## src/rtl/pulse_param_loader.sv

```systemverilog
// Parses HEADER-framed 20-byte parameter frames (8-bit payload sum checksum) and loads all outputs at once, one edge after the checksum byte.
// No backpressure: every rx_valid byte is consumed. Optional PARAM_SYNC_COMMIT_EN defers the load to the edge after cycle_start.
module pulse_param_loader #(
  parameter int unsigned TIMEOUT_CYCLES = 2000000,
  parameter logic [7:0]  HEADER         = 8'hA5
) (
  input  logic        clk_pll,
  input  logic        reset,
  input  logic [7:0]  rx_byte,
  input  logic        rx_valid,
  input  logic        cycle_start,
  output logic [7:0]  per,
  output logic [15:0] p1wid,
  output logic [15:0] del,
  output logic [15:0] p2wid,
  output logic [31:0] nut_w,
  output logic [31:0] nut_d,
  output logic        nut,
  output logic [7:0]  cp,
  output logic [7:0]  p_bl,
  output logic [15:0] p_bl_off,
  output logic        bl,
  output logic        pu,
  output logic        frame_ok,
  output logic        frame_err,
  output logic        committed,
  output logic        busy
);

  typedef struct packed {
    logic [7:0]  per;
    logic [15:0] p1wid;
    logic [15:0] del;
    logic [15:0] p2wid;
    logic [31:0] nut_w;
    logic [31:0] nut_d;
    logic [7:0]  cp;
    logic [7:0]  p_bl;
    logic [15:0] p_bl_off;
    logic        bl;
    logic        nut;
    logic        pu;
  } params_t;

  localparam params_t RESET_PARAMS = '{
    per: 8'd1, p1wid: 16'd30, del: 16'd200, p2wid: 16'd30,
    nut_w: 32'd50, nut_d: 32'd300, cp: 8'd3, p_bl: 8'd50,
    p_bl_off: 16'd100, bl: 1'b1, nut: 1'b1, pu: 1'b1
  };

  localparam int TW = $clog2(TIMEOUT_CYCLES + 1);
  localparam logic [TW-1:0] TMO_MAX  = TW'(TIMEOUT_CYCLES);
  localparam logic [TW-1:0] TMO_LAST = TW'(TIMEOUT_CYCLES - 1);

  typedef enum logic [1:0] {IDLE, PAYLOAD, CHECK} state_t;

  state_t         state_q, state_d;
  logic [4:0]     idx_q, idx_d;
  logic [7:0]     sum_q, sum_d;
  logic [159:0]   stage_q, stage_d;
  logic [TW-1:0]  tmo_q, tmo_d;
  params_t        out_q, out_d;
  logic           frame_ok_q, frame_ok_d;
  logic           frame_err_q, frame_err_d;
  logic           committed_q, committed_d;
  logic           accept;
  logic           timeout_hit;
  params_t        new_params;

`ifdef PARAM_SYNC_COMMIT_EN
  params_t        shadow_q, shadow_d;
  logic           pending_q, pending_d;
`else
  logic           unused_cycle_start;
  assign unused_cycle_start = cycle_start;
`endif

  // Staging buffer is a shift register, so byte 0 ends up in the MSBs; flag bits 7:3 are dropped.
  assign new_params = params_t'({stage_q[159:8], stage_q[2:0]});

  always_comb begin
    state_d     = state_q;
    idx_d       = idx_q;
    sum_d       = sum_q;
    stage_d     = stage_q;
    tmo_d       = tmo_q;
    out_d       = out_q;
    frame_ok_d  = 1'b0;
    frame_err_d = 1'b0;
    committed_d = 1'b0;
    accept      = 1'b0;
`ifdef PARAM_SYNC_COMMIT_EN
    shadow_d    = shadow_q;
    pending_d   = pending_q;
`endif

    if (state_q == IDLE || rx_valid) begin
      tmo_d = '0;
    end else if (tmo_q != TMO_MAX) begin
      tmo_d = tmo_q + 1'b1;
    end
    timeout_hit = (state_q != IDLE) && !rx_valid && (tmo_q == TMO_LAST);

    case (state_q)
      IDLE: begin
        if (rx_valid && rx_byte == HEADER) begin
          idx_d   = '0;
          sum_d   = '0;
          state_d = PAYLOAD;
        end
      end
      PAYLOAD: begin
        if (timeout_hit) begin
          frame_err_d = 1'b1;
          state_d     = IDLE;
        end else if (rx_valid) begin
          stage_d = {stage_q[151:0], rx_byte};
          sum_d   = sum_q + rx_byte;
          if (idx_q == 5'd19) begin
            state_d = CHECK;
          end else begin
            idx_d = idx_q + 5'd1;
          end
        end
      end
      CHECK: begin
        if (timeout_hit) begin
          frame_err_d = 1'b1;
          state_d     = IDLE;
        end else if (rx_valid) begin
          if (rx_byte == sum_q) begin
            accept     = 1'b1;
            frame_ok_d = 1'b1;
          end else begin
            frame_err_d = 1'b1;
          end
          state_d = IDLE;
        end
      end
      default: state_d = IDLE;
    endcase

`ifdef PARAM_SYNC_COMMIT_EN
    // The older pending frame commits first; a frame accepted in the same cycle takes its place.
    if (cycle_start && pending_q) begin
      out_d       = shadow_q;
      committed_d = 1'b1;
      pending_d   = 1'b0;
    end
    if (accept) begin
      shadow_d  = new_params;
      pending_d = 1'b1;
    end
`else
    if (accept) begin
      out_d       = new_params;
      committed_d = 1'b1;
    end
`endif
  end

  always_ff @(posedge clk_pll or posedge reset) begin
    if (reset) begin
      state_q     <= IDLE;
      idx_q       <= '0;
      sum_q       <= '0;
      stage_q     <= '0;
      tmo_q       <= '0;
      out_q       <= RESET_PARAMS;
      frame_ok_q  <= 1'b0;
      frame_err_q <= 1'b0;
      committed_q <= 1'b0;
`ifdef PARAM_SYNC_COMMIT_EN
      shadow_q    <= RESET_PARAMS;
      pending_q   <= 1'b0;
`endif
    end else begin
      state_q     <= state_d;
      idx_q       <= idx_d;
      sum_q       <= sum_d;
      stage_q     <= stage_d;
      tmo_q       <= tmo_d;
      out_q       <= out_d;
      frame_ok_q  <= frame_ok_d;
      frame_err_q <= frame_err_d;
      committed_q <= committed_d;
`ifdef PARAM_SYNC_COMMIT_EN
      shadow_q    <= shadow_d;
      pending_q   <= pending_d;
`endif
    end
  end

  assign per       = out_q.per;
  assign p1wid     = out_q.p1wid;
  assign del       = out_q.del;
  assign p2wid     = out_q.p2wid;
  assign nut_w     = out_q.nut_w;
  assign nut_d     = out_q.nut_d;
  assign cp        = out_q.cp;
  assign p_bl      = out_q.p_bl;
  assign p_bl_off  = out_q.p_bl_off;
  assign bl        = out_q.bl;
  assign nut       = out_q.nut;
  assign pu        = out_q.pu;
  assign frame_ok  = frame_ok_q;
  assign frame_err = frame_err_q;
  assign committed = committed_q;
  assign busy      = (state_q != IDLE);

endmodule

```

## config.mk

```make
export PLATFORM = ihp-sg13g2
export DESIGN_NAME = pulse_param_loader
export DESIGN_NICKNAME = d
export VERILOG_FILES = /design/src/rtl/pulse_param_loader.sv
export SDC_FILE = /design/constraint.sdc
export NUM_CORES = 1
export LEC_CHECK = 0
export BUFFER_PORTS_ARGS = -buffer_cell sg13g2_buf_2
export CORE_AREA = 18 18 296 216
export CTS_BUF_LIST = sg13g2_buf_4
export CTS_CLUSTER_SIZE = 4
export DETAILED_ROUTE_END_ITERATION = 10
export DIE_AREA = 0 0 314 234
export PLACE_DENSITY = 0.68
export SLEW_MARGIN = 0
export SYNTH_ARGS = -nofsm -noshare
export SYNTH_HDL_FRONTEND = slang
export SYNTH_SLANG_ARGS = --single-unit
export TNS_END_PERCENT = 10
```

## constraint.sdc

```tcl
create_clock -name clk_pll -period 8.8 [get_ports clk_pll]
set_input_delay 1.76 -clock clk_pll [delete_from_list [all_inputs] [get_ports clk_pll]]
set_output_delay 1.76 -clock clk_pll [all_outputs]
set_load 0.01 [all_outputs]
```

## ihp-sg13g2_excerpts/config.mk

```make
# Some lines of ihp-sg13g2/config.mk
# A value set with ?= is a default, which the design's own settings replace.
export DONT_USE_CELLS += \
sg13g2_lgcp_1 \
sg13g2_sighold \
sg13g2_slgcp_1 \
sg13g2_dfrbp_2
export CORE_MARGIN ?= 17.5
export PLACE_DENSITY ?= 0.65
export MIN_ROUTING_LAYER    ?= Metal2
export MAX_ROUTING_LAYER    ?= Metal5
```

## ihp-sg13g2_excerpts/tech.lef

```lef
# Some lines of ihp-sg13g2/lef/sg13g2_tech.lef
LAYER Metal2
  TYPE ROUTING ;
  DIRECTION VERTICAL ;
  PITCH 0.48 ;
  WIDTH 0.20 ;
END Metal2
LAYER Metal3
  TYPE ROUTING ;
  DIRECTION HORIZONTAL ;
  PITCH 0.42 ;
  WIDTH 0.20 ;
END Metal3
LAYER Metal4
  TYPE ROUTING ;
  DIRECTION VERTICAL ;
  PITCH 0.48 ;
  WIDTH 0.20 ;
END Metal4
LAYER Metal5
  TYPE ROUTING ;
  DIRECTION HORIZONTAL ;
  PITCH 0.42 ;
  WIDTH 0.20 ;
END Metal5
# Some lines of ihp-sg13g2/lef/sg13g2_stdcell.lef
SITE CoreSite
  CLASS CORE ;
  SIZE 0.48 BY 3.78 ;
END CoreSite
```

## ihp-sg13g2_excerpts/setRC.tcl

```tcl
# Some lines of ihp-sg13g2/setRC.tcl
# kohm/um and pF/um, for estimates until the routed wires are extracted.
set_layer_rc -layer Metal2 -resistance 2.53519E-03 -capacitance 1.69121E-04
set_layer_rc -layer Metal3 -resistance 1.54329E-03 -capacitance 1.82832E-04
set_layer_rc -layer Metal4 -resistance 6.31424E-04 -capacitance 1.66454E-04
set_layer_rc -layer Metal5 -resistance 6.84051E-04 -capacitance 8.57431E-05
set_wire_rc -signal -resistance 2.07259E-03 -capacitance 1.73072E-04
set_wire_rc -clock -resistance 2.48603E-03 -capacitance 1.44812E-04
```

## ihp-sg13g2_excerpts/cells.lib

```liberty
/* Excerpt of the cell library that the flow read, with its values unchanged. Cells: for some kinds
   of gate, the type with the most total area after synthesis. It also covers part of the worst
   setup path after synthesis. Some of that path's arcs have their delay table, in full. Further
   tables are examples, with their first few index points only. Everything else is left out. */
/* ihp-sg13g2/lib/sg13g2_stdcell_typ_1p20V_25C.lib */
library (sg13g2_stdcell_typ_1p20V_25C) {
  delay_model : table_lookup;
  capacitive_load_unit (1,pf);
  leakage_power_unit : "1pW";
  time_unit : "1ns";
  voltage_unit : "1V";
  nom_temperature : 25;
  nom_voltage : 1.2;
  operating_conditions (sg13g2_stdcell_typ_1p20V_25C) {
    process : 1;
    temperature : 25;
    voltage : 1.2;
  }
  power_lut_template (POWER_7x7ds1) {
    variable_1 : input_transition_time;
    variable_2 : total_output_net_capacitance;
  }
  lu_table_template (TIMING_DELAY_7x7ds1) {
    variable_1 : input_net_transition;
    variable_2 : total_output_net_capacitance;
  }
  power_lut_template (passive_POWER_7x1ds1) {
    variable_1 : input_transition_time;
  }
  cell (sg13g2_buf_4) {
    area : 14.5152;
    pin (X) {
      direction : "output";
      function : "A";
      timing () {
        related_pin : "A";
        timing_sense : positive_unate;
        timing_type : combinational;
        cell_fall (TIMING_DELAY_7x7ds1) {
          index_1 ("0.0186, 0.0966, 0.174, 0.3294, 0.6408, 1.263, 2.5074");
          index_2 ("0.001, 0.0936, 0.156, 0.2592, 0.432, 0.72, 1.2");
          values ( \
            "0.0624446, 0.126646, 0.162059, 0.219971, 0.3164, 0.47678, 0.744084", \
            "0.0998451, 0.165055, 0.200625, 0.258456, 0.354944, 0.515315, 0.782426", \
            "0.124525, 0.191821, 0.227359, 0.285247, 0.381483, 0.541902, 0.809068", \
            "0.159644, 0.231784, 0.267445, 0.325087, 0.421314, 0.581694, 0.848629", \
            "0.206049, 0.287523, 0.324136, 0.381138, 0.476863, 0.636349, 0.903047", \
            "0.260422, 0.356317, 0.393672, 0.451581, 0.546171, 0.704788, 0.970741", \
            "0.316414, 0.433542, 0.476436, 0.536923, 0.632485, 0.792146, 1.05667" \
          );
        }
      }
    }
    pin (A) {
      direction : "input";
      capacitance : 0.00370215;
      rise_capacitance : 0.0038592;
      fall_capacitance : 0.00354511;
    }
  }
  cell (sg13g2_buf_8) {
    area : 23.5872;
    cell_leakage_power : 692.69;
    pin (X) {
      direction : "output";
      function : "A";
    }
    pin (A) {
      direction : "input";
      capacitance : 0.00856578;
      rise_capacitance : 0.00870885;
      fall_capacitance : 0.00842272;
    }
  }
  cell (sg13g2_dfrbpq_1) {
    area : 48.9888;
    cell_leakage_power : 510.516;
    pin (Q) {
      direction : "output";
      function : "IQ";
    }
    pin (CLK) {
      direction : "input";
      capacitance : 0.00276968;
      rise_capacitance : 0.00296935;
      fall_capacitance : 0.00253673;
      internal_power () {
        rise_power (passive_POWER_7x1ds1) {
          index_1 ("0.0186, 0.0966");
          values ( \
            "0.0110468, 0.0106605" \
          );
        }
      }
    }
    pin (D) {
      direction : "input";
      capacitance : 0.00141962;
      rise_capacitance : 0.00140953;
      fall_capacitance : 0.00142972;
    }
    pin (RESET_B) {
      direction : "input";
      capacitance : 0.00508666;
      rise_capacitance : 0.00509659;
      fall_capacitance : 0.00507838;
    }
    ff (IQ,IQN) {
      clear : "RESET_B'";
      clocked_on : "CLK";
      next_state : "D";
    }
  }
  cell (sg13g2_mux2_1) {
    area : 18.144;
    cell_leakage_power : 246.339;
    pin (X) {
      direction : "output";
      function : "(!S*A0)+(S*A1)";
      internal_power () {
        related_pin : "S";
        rise_power (POWER_7x7ds1) {
          index_1 ("0.0186, 0.0966");
          index_2 ("0.001, 0.0234, 0.039");
          values ( \
            "0.00907677, 0.00945737, 0.00948487", \
            "0.00898543, 0.00934673, 0.00940513" \
          );
        }
      }
    }
    pin (A0) {
      direction : "input";
      capacitance : 0.00278055;
      rise_capacitance : 0.00282301;
      fall_capacitance : 0.00273808;
    }
    pin (A1) {
      direction : "input";
      capacitance : 0.00288461;
      rise_capacitance : 0.0029269;
      fall_capacitance : 0.00284232;
    }
    pin (S) {
      direction : "input";
      capacitance : 0.00505031;
      rise_capacitance : 0.00509659;
      fall_capacitance : 0.00500403;
    }
  }
  cell (sg13g2_nand2_1) {
    area : 7.2576;
    cell_leakage_power : 81.2456;
    pin (Y) {
      direction : "output";
      function : "!(A*B)";
    }
    pin (A) {
      direction : "input";
      capacitance : 0.00288593;
      rise_capacitance : 0.00292764;
      fall_capacitance : 0.00284422;
    }
    pin (B) {
      direction : "input";
      capacitance : 0.00297812;
      rise_capacitance : 0.00309603;
      fall_capacitance : 0.0028602;
    }
  }
  cell (sg13g2_nand3_1) {
    area : 9.072;
    pin (Y) {
      direction : "output";
      function : "!(A*B*C)";
      timing () {
        related_pin : "B";
        timing_sense : negative_unate;
        timing_type : combinational;
        cell_fall (TIMING_DELAY_7x7ds1) {
          index_1 ("0.0186, 0.0966, 0.174, 0.3294, 0.6408, 1.263, 2.5074");
          index_2 ("0.001, 0.0234, 0.039, 0.0648, 0.108, 0.18, 0.3");
          values ( \
            "0.0533148, 0.188643, 0.281644, 0.435409, 0.692412, 1.12095, 1.83511", \
            "0.0793009, 0.223065, 0.316535, 0.470481, 0.727995, 1.15692, 1.87092", \
            "0.0964369, 0.254611, 0.349713, 0.504202, 0.761771, 1.19054, 1.9057", \
            "0.119542, 0.308527, 0.411013, 0.569884, 0.82877, 1.25777, 1.97299", \
            "0.151558, 0.395689, 0.514605, 0.689952, 0.960926, 1.39386, 2.10871", \
            "0.19783, 0.52577, 0.675432, 0.886294, 1.19177, 1.65365, 2.38264", \
            "0.268195, 0.709684, 0.911292, 1.18024, 1.55747, 2.09096, 2.88425" \
          );
        }
      }
    }
    pin (A) {
      direction : "input";
      capacitance : 0.00287977;
      rise_capacitance : 0.00291574;
      fall_capacitance : 0.0028438;
    }
    pin (B) {
      direction : "input";
      capacitance : 0.00300949;
      rise_capacitance : 0.00311491;
      fall_capacitance : 0.00290407;
    }
    pin (C) {
      direction : "input";
      capacitance : 0.00297917;
      rise_capacitance : 0.00310025;
      fall_capacitance : 0.00285809;
    }
  }
  cell (sg13g2_nor4_2) {
    area : 21.7728;
    pin (Y) {
      direction : "output";
      function : "!(A+B+C+D)";
      timing () {
        related_pin : "D";
        timing_sense : negative_unate;
        timing_type : combinational;
        cell_rise (TIMING_DELAY_7x7ds1) {
          index_1 ("0.0186, 0.0966, 0.174, 0.3294, 0.6408, 1.263, 2.5074");
          index_2 ("0.001, 0.0468, 0.078, 0.1296, 0.216, 0.36, 0.6");
          values ( \
            "0.0622659, 0.339914, 0.524625, 0.829638, 1.33947, 2.18925, 3.60652", \
            "0.0865372, 0.365531, 0.550956, 0.856861, 1.36738, 2.21835, 3.6346", \
            "0.10441, 0.392836, 0.578081, 0.88404, 1.39485, 2.24543, 3.66182", \
            "0.129409, 0.45039, 0.636735, 0.941819, 1.453, 2.30386, 3.72115", \
            "0.166101, 0.55329, 0.753328, 1.06395, 1.57442, 2.42375, 3.84058", \
            "0.220015, 0.705173, 0.942359, 1.28658, 1.81679, 2.66525, 4.07752", \
            "0.301002, 0.919793, 1.21571, 1.63282, 2.23821, 3.14494, 4.57077" \
          );
        }
      }
    }
    pin (A) {
      direction : "input";
      capacitance : 0.00575888;
      rise_capacitance : 0.00569235;
      fall_capacitance : 0.0058254;
    }
    pin (B) {
      direction : "input";
      capacitance : 0.00571716;
      rise_capacitance : 0.00569981;
      fall_capacitance : 0.0057345;
    }
    pin (C) {
      direction : "input";
      capacitance : 0.00567206;
      rise_capacitance : 0.00570015;
      fall_capacitance : 0.00564397;
    }
    pin (D) {
      direction : "input";
      capacitance : 0.00553397;
      rise_capacitance : 0.00571868;
      fall_capacitance : 0.00534926;
    }
  }
  cell (sg13g2_o21ai_1) {
    area : 9.072;
    cell_leakage_power : 126.64;
    pin (Y) {
      direction : "output";
      function : "!((A1+A2)*B1)";
    }
    pin (A1) {
      direction : "input";
      capacitance : 0.00337155;
      rise_capacitance : 0.00346418;
      fall_capacitance : 0.00327892;
    }
    pin (A2) {
      direction : "input";
      capacitance : 0.0033406;
      rise_capacitance : 0.00352754;
      fall_capacitance : 0.00315366;
    }
    pin (B1) {
      direction : "input";
      capacitance : 0.00320963;
      rise_capacitance : 0.00329962;
      fall_capacitance : 0.00311964;
    }
  }
}
```

* Word level (Yosys, flattened, before mapping)
Index checks and enable logic that the tools add are counted.
Operators by class: add/subtract/negate cells 3, multipliers 0, divide/modulo/power cells 0, $lt $le $gt $ge 0, equality and inequality tests 14, shift operators 0, muxes and demuxes 28, bitwise logic cells 1, reductions and logical operators 13
Operators with widths (number):
- $mux 21 | 2
- $mux 8 | 3
- $add 21x1->21 const B | 1
- $eq 21x21->1 const B | 1
- $ne 21x21->1 const B | 1
- $mux 5 | 4
- $pmux 8 s2 | 1
- $mux 2 | 6
- $pmux 5 s2 | 1
- $mux 1 | 9
- $ne 3x3->1 const B | 3
- $add 8x8->8 | 1
- $eq 8x8->1 | 1
- $eq 8x8->1 const B | 1
- $reduce_and 4->1 | 2
- $ne 2x2->1 const B | 3
- $pmux 2 s3 | 1
- $reduce_bool 2->1 | 3
- $add 5x1->5 const B | 1
- $eq 5x5->1 const B | 1
- $reduce_and 5->1 | 1
- $logic_and 1x1->1 | 3
- $reduce_and 3->1 | 1
- $eq 2x1->1 const B | 1
- 7 further kinds | 7
Word-level totals: flip-flop bits (word level) 354, latch bits 0, bits in writable memories 0, bits in read-only memories 0, word-level logic and storage cells 79, memories 0

* Longest topological paths before layout
word-level depth 6, mapped depth 10, depth with buffers taken out 6

* Worst setup path before layout
No wires, ideal clock.
path kind in2reg, from input port rx_byte[6], to register out_q (netlist bit del[0]), library setup time 122 ps, arrival time 2706 ps, required time 8678 ps, slack 5972 ps, stages on the path 9, cell sequence buf_2 xnor2_1 nand4_1 nor4_2 nand3_1 buf_4 inv_4 buf_8 mux2_1
On the way: word-level cells in the longest chain between the ends 5
Ends and longest elaborated chain:
- start: declaration | line 9 | input logic [7:0] rx_byte,
- $eq 8x8->1 | line 131 | if (rx_byte == sum_q) begin
- $mux 1 | line 131
- $mux 1 | line 130 | end else if (rx_valid) begin
- $mux 1 | line 127 | if (timeout_hit) begin
- $mux 1 | line 104 | case (state_q)
- end signal: assignment | line 183 | out_q <= out_d;
- end: declaration | line 62 | params_t out_q, out_d;
Every way passes these cells. A chain may end at the register's enable or synchronous reset.

* Worst setup path after layout
from input port rx_byte[5], to register out_q (netlist bit nut_d[23])
Same word-level chain as after synthesis.

* Use of the excerpt's cells after synthesis
Cells by type:
- dfrbpq_1 | number 353, total area 17293.0 um^2
- mux2_1 | number 285, total area 5171.0 um^2
- o21ai_1 | number 46, total area 417.3 um^2
- buf_8 | number 16, total area 377.4 um^2
- nand2_1 | number 46, total area 333.8 um^2
- buf_4 | number 14, total area 203.2 um^2
- nand3_1 | number 8, total area 72.6 um^2
- nor4_2 | number 2, total area 43.5 um^2
- other types (27) | number 233, total area 2229.7 um^2
- total | number 1003, total area 26141.7 um^2

* Cell delays on the worst setup path before layout
No wires, ideal clock.
Launch: path kind in2reg, input arrival 1.7600 ns
Arcs:
- buf_2 | timing arc A->X, transitions rise->rise, slew at the input 0.0000 ns, output load 0.0271 pF, cell delay 0.0870 ns, output arrival 1.8470 ns
- xnor2_1 | timing arc A->Y, transitions rise->rise, slew at the input 0.0654 ns, output load 0.0029 pF, cell delay 0.0973 ns, output arrival 1.9443 ns
- nand4_1 | timing arc A->Y, transitions rise->fall, slew at the input 0.0607 ns, output load 0.0054 pF, cell delay 0.1068 ns, output arrival 2.0511 ns
- nor4_2 | timing arc D->Y, transitions fall->rise, slew at the input 0.1013 ns, output load 0.0066 pF, cell delay 0.1221 ns, output arrival 2.1732 ns
- nand3_1 | timing arc B->Y, transitions rise->fall, slew at the input 0.1252 ns, output load 0.0036 pF, cell delay 0.1026 ns, output arrival 2.2758 ns
- buf_4 | timing arc A->X, transitions fall->fall, slew at the input 0.0663 ns, output load 0.0443 pF, cell delay 0.1156 ns, output arrival 2.3913 ns
- inv_4 | timing arc A->Y, transitions fall->rise, slew at the input 0.0490 ns, output load 0.0537 pF, cell delay 0.0671 ns, output arrival 2.4584 ns
- buf_8 | timing arc A->X, transitions rise->rise, slew at the input 0.0657 ns, output load 0.0510 pF, cell delay 0.0984 ns, output arrival 2.5569 ns
- mux2_1 | timing arc S->X, transitions rise->fall, slew at the input 0.0404 ns, output load 0.0014 pF, cell delay 0.1492 ns, output arrival 2.7060 ns
End of the path: arrival time 2.7060 ns, required time 8.6782 ns, slack 5.9721 ns

==> results.yml <==
detailed_routing:
  detail_route.first_pass.iterations: 4
  postRouteAntennaNets: 0
  total_number_of_vias: 8149
  via_per_inst: 6.077
  drt_iter0_markers: 307
  route.detailed.drc: 0
  wirelength_routed_mm: 41.18
  route.detailed.wl_per_inst_um: 30.71
place:
  final_gp_congestion: 0.5024
  dp.final_hpwl_mm: 30.75
  port-buffer-count: 169
floorplanning:
  placement_rows: 52
  core_region_area_sq_um: 54530
  initial_utilization_pct: 47.94
  taps: 0
  die_x_um: 314
  io-pin-count: 171
  overall_die_area_sq_um: 73480
  fp.dieH_um: 234
global_route:
  grt_start_max_net_pins: 17
  vias_in_the_first_global_route: 9237
  globalRouteTotalUtil_pct: 7.385
  first_pass_grt_wire_length_mm: 64.86
  grt_antenna_before_repair: 0
  globalRouteOverflowTotal: 0
cts:
  cts.sink_count: 353
  cts_hold_repair.buffers: 0
  postCtsResizedCells: 0
  tritoncts: "done"
  postCtsSetupBuffers: 0
  numCtsBuffers: 106
  h_tree_level_count: 4
  clock_path_buffers: 3
  clk_pin_slew_worst_paths_ns: 0.04
  cts-root-buf: "buf_4"
  clk_latency_ns: 0.44
sta:
  timing.clock.skew_ns: 0.02167
  finalCritPeriodShare_pct: 43.73
  slew_headroom_pct: 79.39
  fanout_violations: 1
  setup-violations-final: 0
  final.setup.tns_ns: 0
  period_minus_slack_ns: 3.849
  unrepaired_setup_endpoints_after_global_routing: "false"
  fin_worst_hold_slack_ns: 0.2815
  finalHoldViolations: 0
  timing.fmax_mhz: 259.8
  tightest_slew_ns: 0.5167
  finalMaxSlewViolations: 0
setup_path:
  critPathSlowestCell: "nand3_1"
  critical_path.endpoint_type: "flop"
  cp_cell_sequence: "buf_2 > buf_1 > nand2_1 > nor2b_1 > nor4_2 > nand3_1 > buf_1 > buf_1 > buf_1 > buf_1 > buf_1 > buf_1 > mux2_1"
  timing_worst_setup_path_type: "in2reg"
  timing.critical_path.from_type: "input pin"
  timing.critical_path.mode_cell: "buf_1"
  critPathArrivalTime_ns: 4.15
  timing.critical_path.required_ns: 9.11
  critical_path_peak_fanout: 8
  max_stage_delay_ns: 0.48
final_layout:
  fillCellCount: 2795
  number_of_diodes_added_for_antenna_fixing: 0
  syn_to_final_growth_pct: 12.23
  drive_above_1_share_pct: 21.70
  num-nets-final: 1346
min_path:
  hold_path.class: "reg2reg"
yosys:
  syn-instance-count: 1003
  synth_compound_area_share_pct: 2.706
  synth_cell_type_count: 35
  average_cell_area_after_synthesis_sq_um: 26.06
  yosysWarningCount: 1
  synth.mux.area_fraction_pct: 19.78
  share_of_synthesized_area_occupied_by_flip_flops_and_latches_pct: 66.15
  synth_comb_area_leader: "multiplexers"
  synthXorXnorAreaFrac_pct: 1.832
  flops_latches_synth: 353
  post_synth_and_or_nand_nor_area_fraction_pct: 5.448
  postSynthNetCount: 1015
  syn_area_sq_um: 26140
run:
  cap_violations: 0
power_and_ir_drop:
  power_per_cell_area_nw_per_um2: 111.3
  vdd_drop_max_mv: 1.373
  total_leakage_power_nw: 1760
run_status:
  failed_checks: "max-fanout violations"
  outcome: "finished with violations"
==> through the flow <==
| stage | instance area (sq um) | utilization [%] | setup WS, ns | power (W) | instances |
|---|---|---|---|---|---|
| floorplan | 26140 | - | 0.8882 | 0.002440 | 1003 |
| global placement | 27690 | 50.77 | 4.546 | 0.002429 | 1226 |
| detailed placement | 27690 | 50.77 | 4.502 | 0.002433 | 1226 |
| CTS | 29340 | 53.80 | 4.956 | 0.003274 | 1341 |
| global route | 29340 | 53.80 | 4.768 | 0.003364 | 1341 |
| finish | 29340 | 53.80 | 4.951 | 0.003267 | 1341 |
==> cell usage in the layout, fill, tap and decap left out, types with 3 or more instances in the layout <==
master / n
xnor2_1: 19
dfrbpq_1: 353
inv_1: 41
buf_4: 113
a21o_1: 8
or4_1: 4
a22oi_1: 4
o21ai_1: 46
nand3_1: 8
or2_1: 3
mux2_1: 285
nor3_1: 4
nor2b_1: 10
nand2b_1: 6
nand4_1: 10
nand3b_1: 5
nand2_1: 46
and4_1: 7
buf_2: 169
xor2_1: 14
buf_1: 117
and2_1: 10
a21oi_1: 8
nor2_1: 34
a221oi_1: 4
==> cell usage after synthesis, drive strengths merged <==
library cell  instances  area share [%]
dfrbpq              353              66
mux2                285              20
buf                  63             3.2
nand2                47             1.3
o21ai                46             1.6
inv                  41            0.87
nor2                 36             1.0
xnor2                19             1.1
xor2                 14            0.78
and2                 10            0.35
nand4                10            0.42
nor2b                10            0.35
a21oi                 9            0.33
a21o                  8            0.39
nand3                 8            0.28
and4                  7            0.39
nand2b                6            0.21
nand3b                5            0.24
nor3                  5            0.20
a221oi                4            0.22
a22oi                 4            0.17
nor4                  4            0.25
or4                   4            0.22
or2                   3            0.10
and3                  1           0.049
or3                   1           0.049
==> critical path, delay by kind of cell <==
kind / cells / cell delay (ns)
buffers and inverters: 8 / 1.36
multiplexers: 1 / 0.17
AND/OR/NAND/NOR: 4 / 0.86
==> worst paths after layout <==
kind / from / to / slack (ns) / depth (start not counted)
worst max-delay path: rx_byte[5] / nut_d[23]$_DFFE_PP0P_ / 4.95 / 13
worst min-delay path: stage_q[152]$_DFFE_PP0P_ / per[0]$_DFFE_PP1P_ / 0.28 / 1
worst max register to register: sum_q[3]$_DFFE_PP0P_ / nut_d[23]$_DFFE_PP0P_ / 6.20 / 11
worst min register to register: stage_q[152]$_DFFE_PP0P_ / per[0]$_DFFE_PP1P_ / 0.28 / 1
max in group asynchronous: reset / tmo_q[6]$_DFFE_PP0P_ / 5.71 / 8
min in group asynchronous: reset / nut_d[22]$_DFFE_PP0P_ / 1.72 / 2
==> report_power, final <==
| group | total (W) | switching, W | internal [W] |
|---|---|---|---|
| Combinational | 0.000136 | 0.0000728 | 0.0000634 |
| Sequential | 0.00227 | 0.0000353 | 0.00224 |
| Clock | 0.000857 | 0.000388 | 0.000467 |
==> metal layers <==
layer	global-route usage [%]	routed length, um
Metal2	16.89	20930
Metal4	0	149
Metal3	13.00	20100
Metal5	0	0
==> sequential cells by signal (all words and copies together), names as in the netlist, 8 cells and up <==
signal,count
per,8
p2wid,16
tmo_q,21
cp,8
nut_w,32
p_bl_off,16
sum_q,8
stage_q,160
del,16
nut_d,32
p_bl,8
p1wid,16
==> cell families (layout without fill, tap and decap cells) <==
logic type / Yosys count / in the layout
mux: 285 / 285
simple gates: 157 / 157
compound gates: 71 / 71
buf+inv: 104 / 442
flops: 353 / 353
xor+xnor: 33 / 33
==> layout make-up <==
class / count / area, sq um / share of cell area, %
multi-input combinational: 546 / 7782 / 26.52
clock buffer: 113 / 1640 / 5.591
inverter: 41 / 228.6 / 0.7792
timing repair buffer: 286 / 2382 / 8.120
sequential: 353 / 17290 / 58.94
clock inverter: 2 / 12.70 / 0.04329
Power figures use the tool's default switching activity.
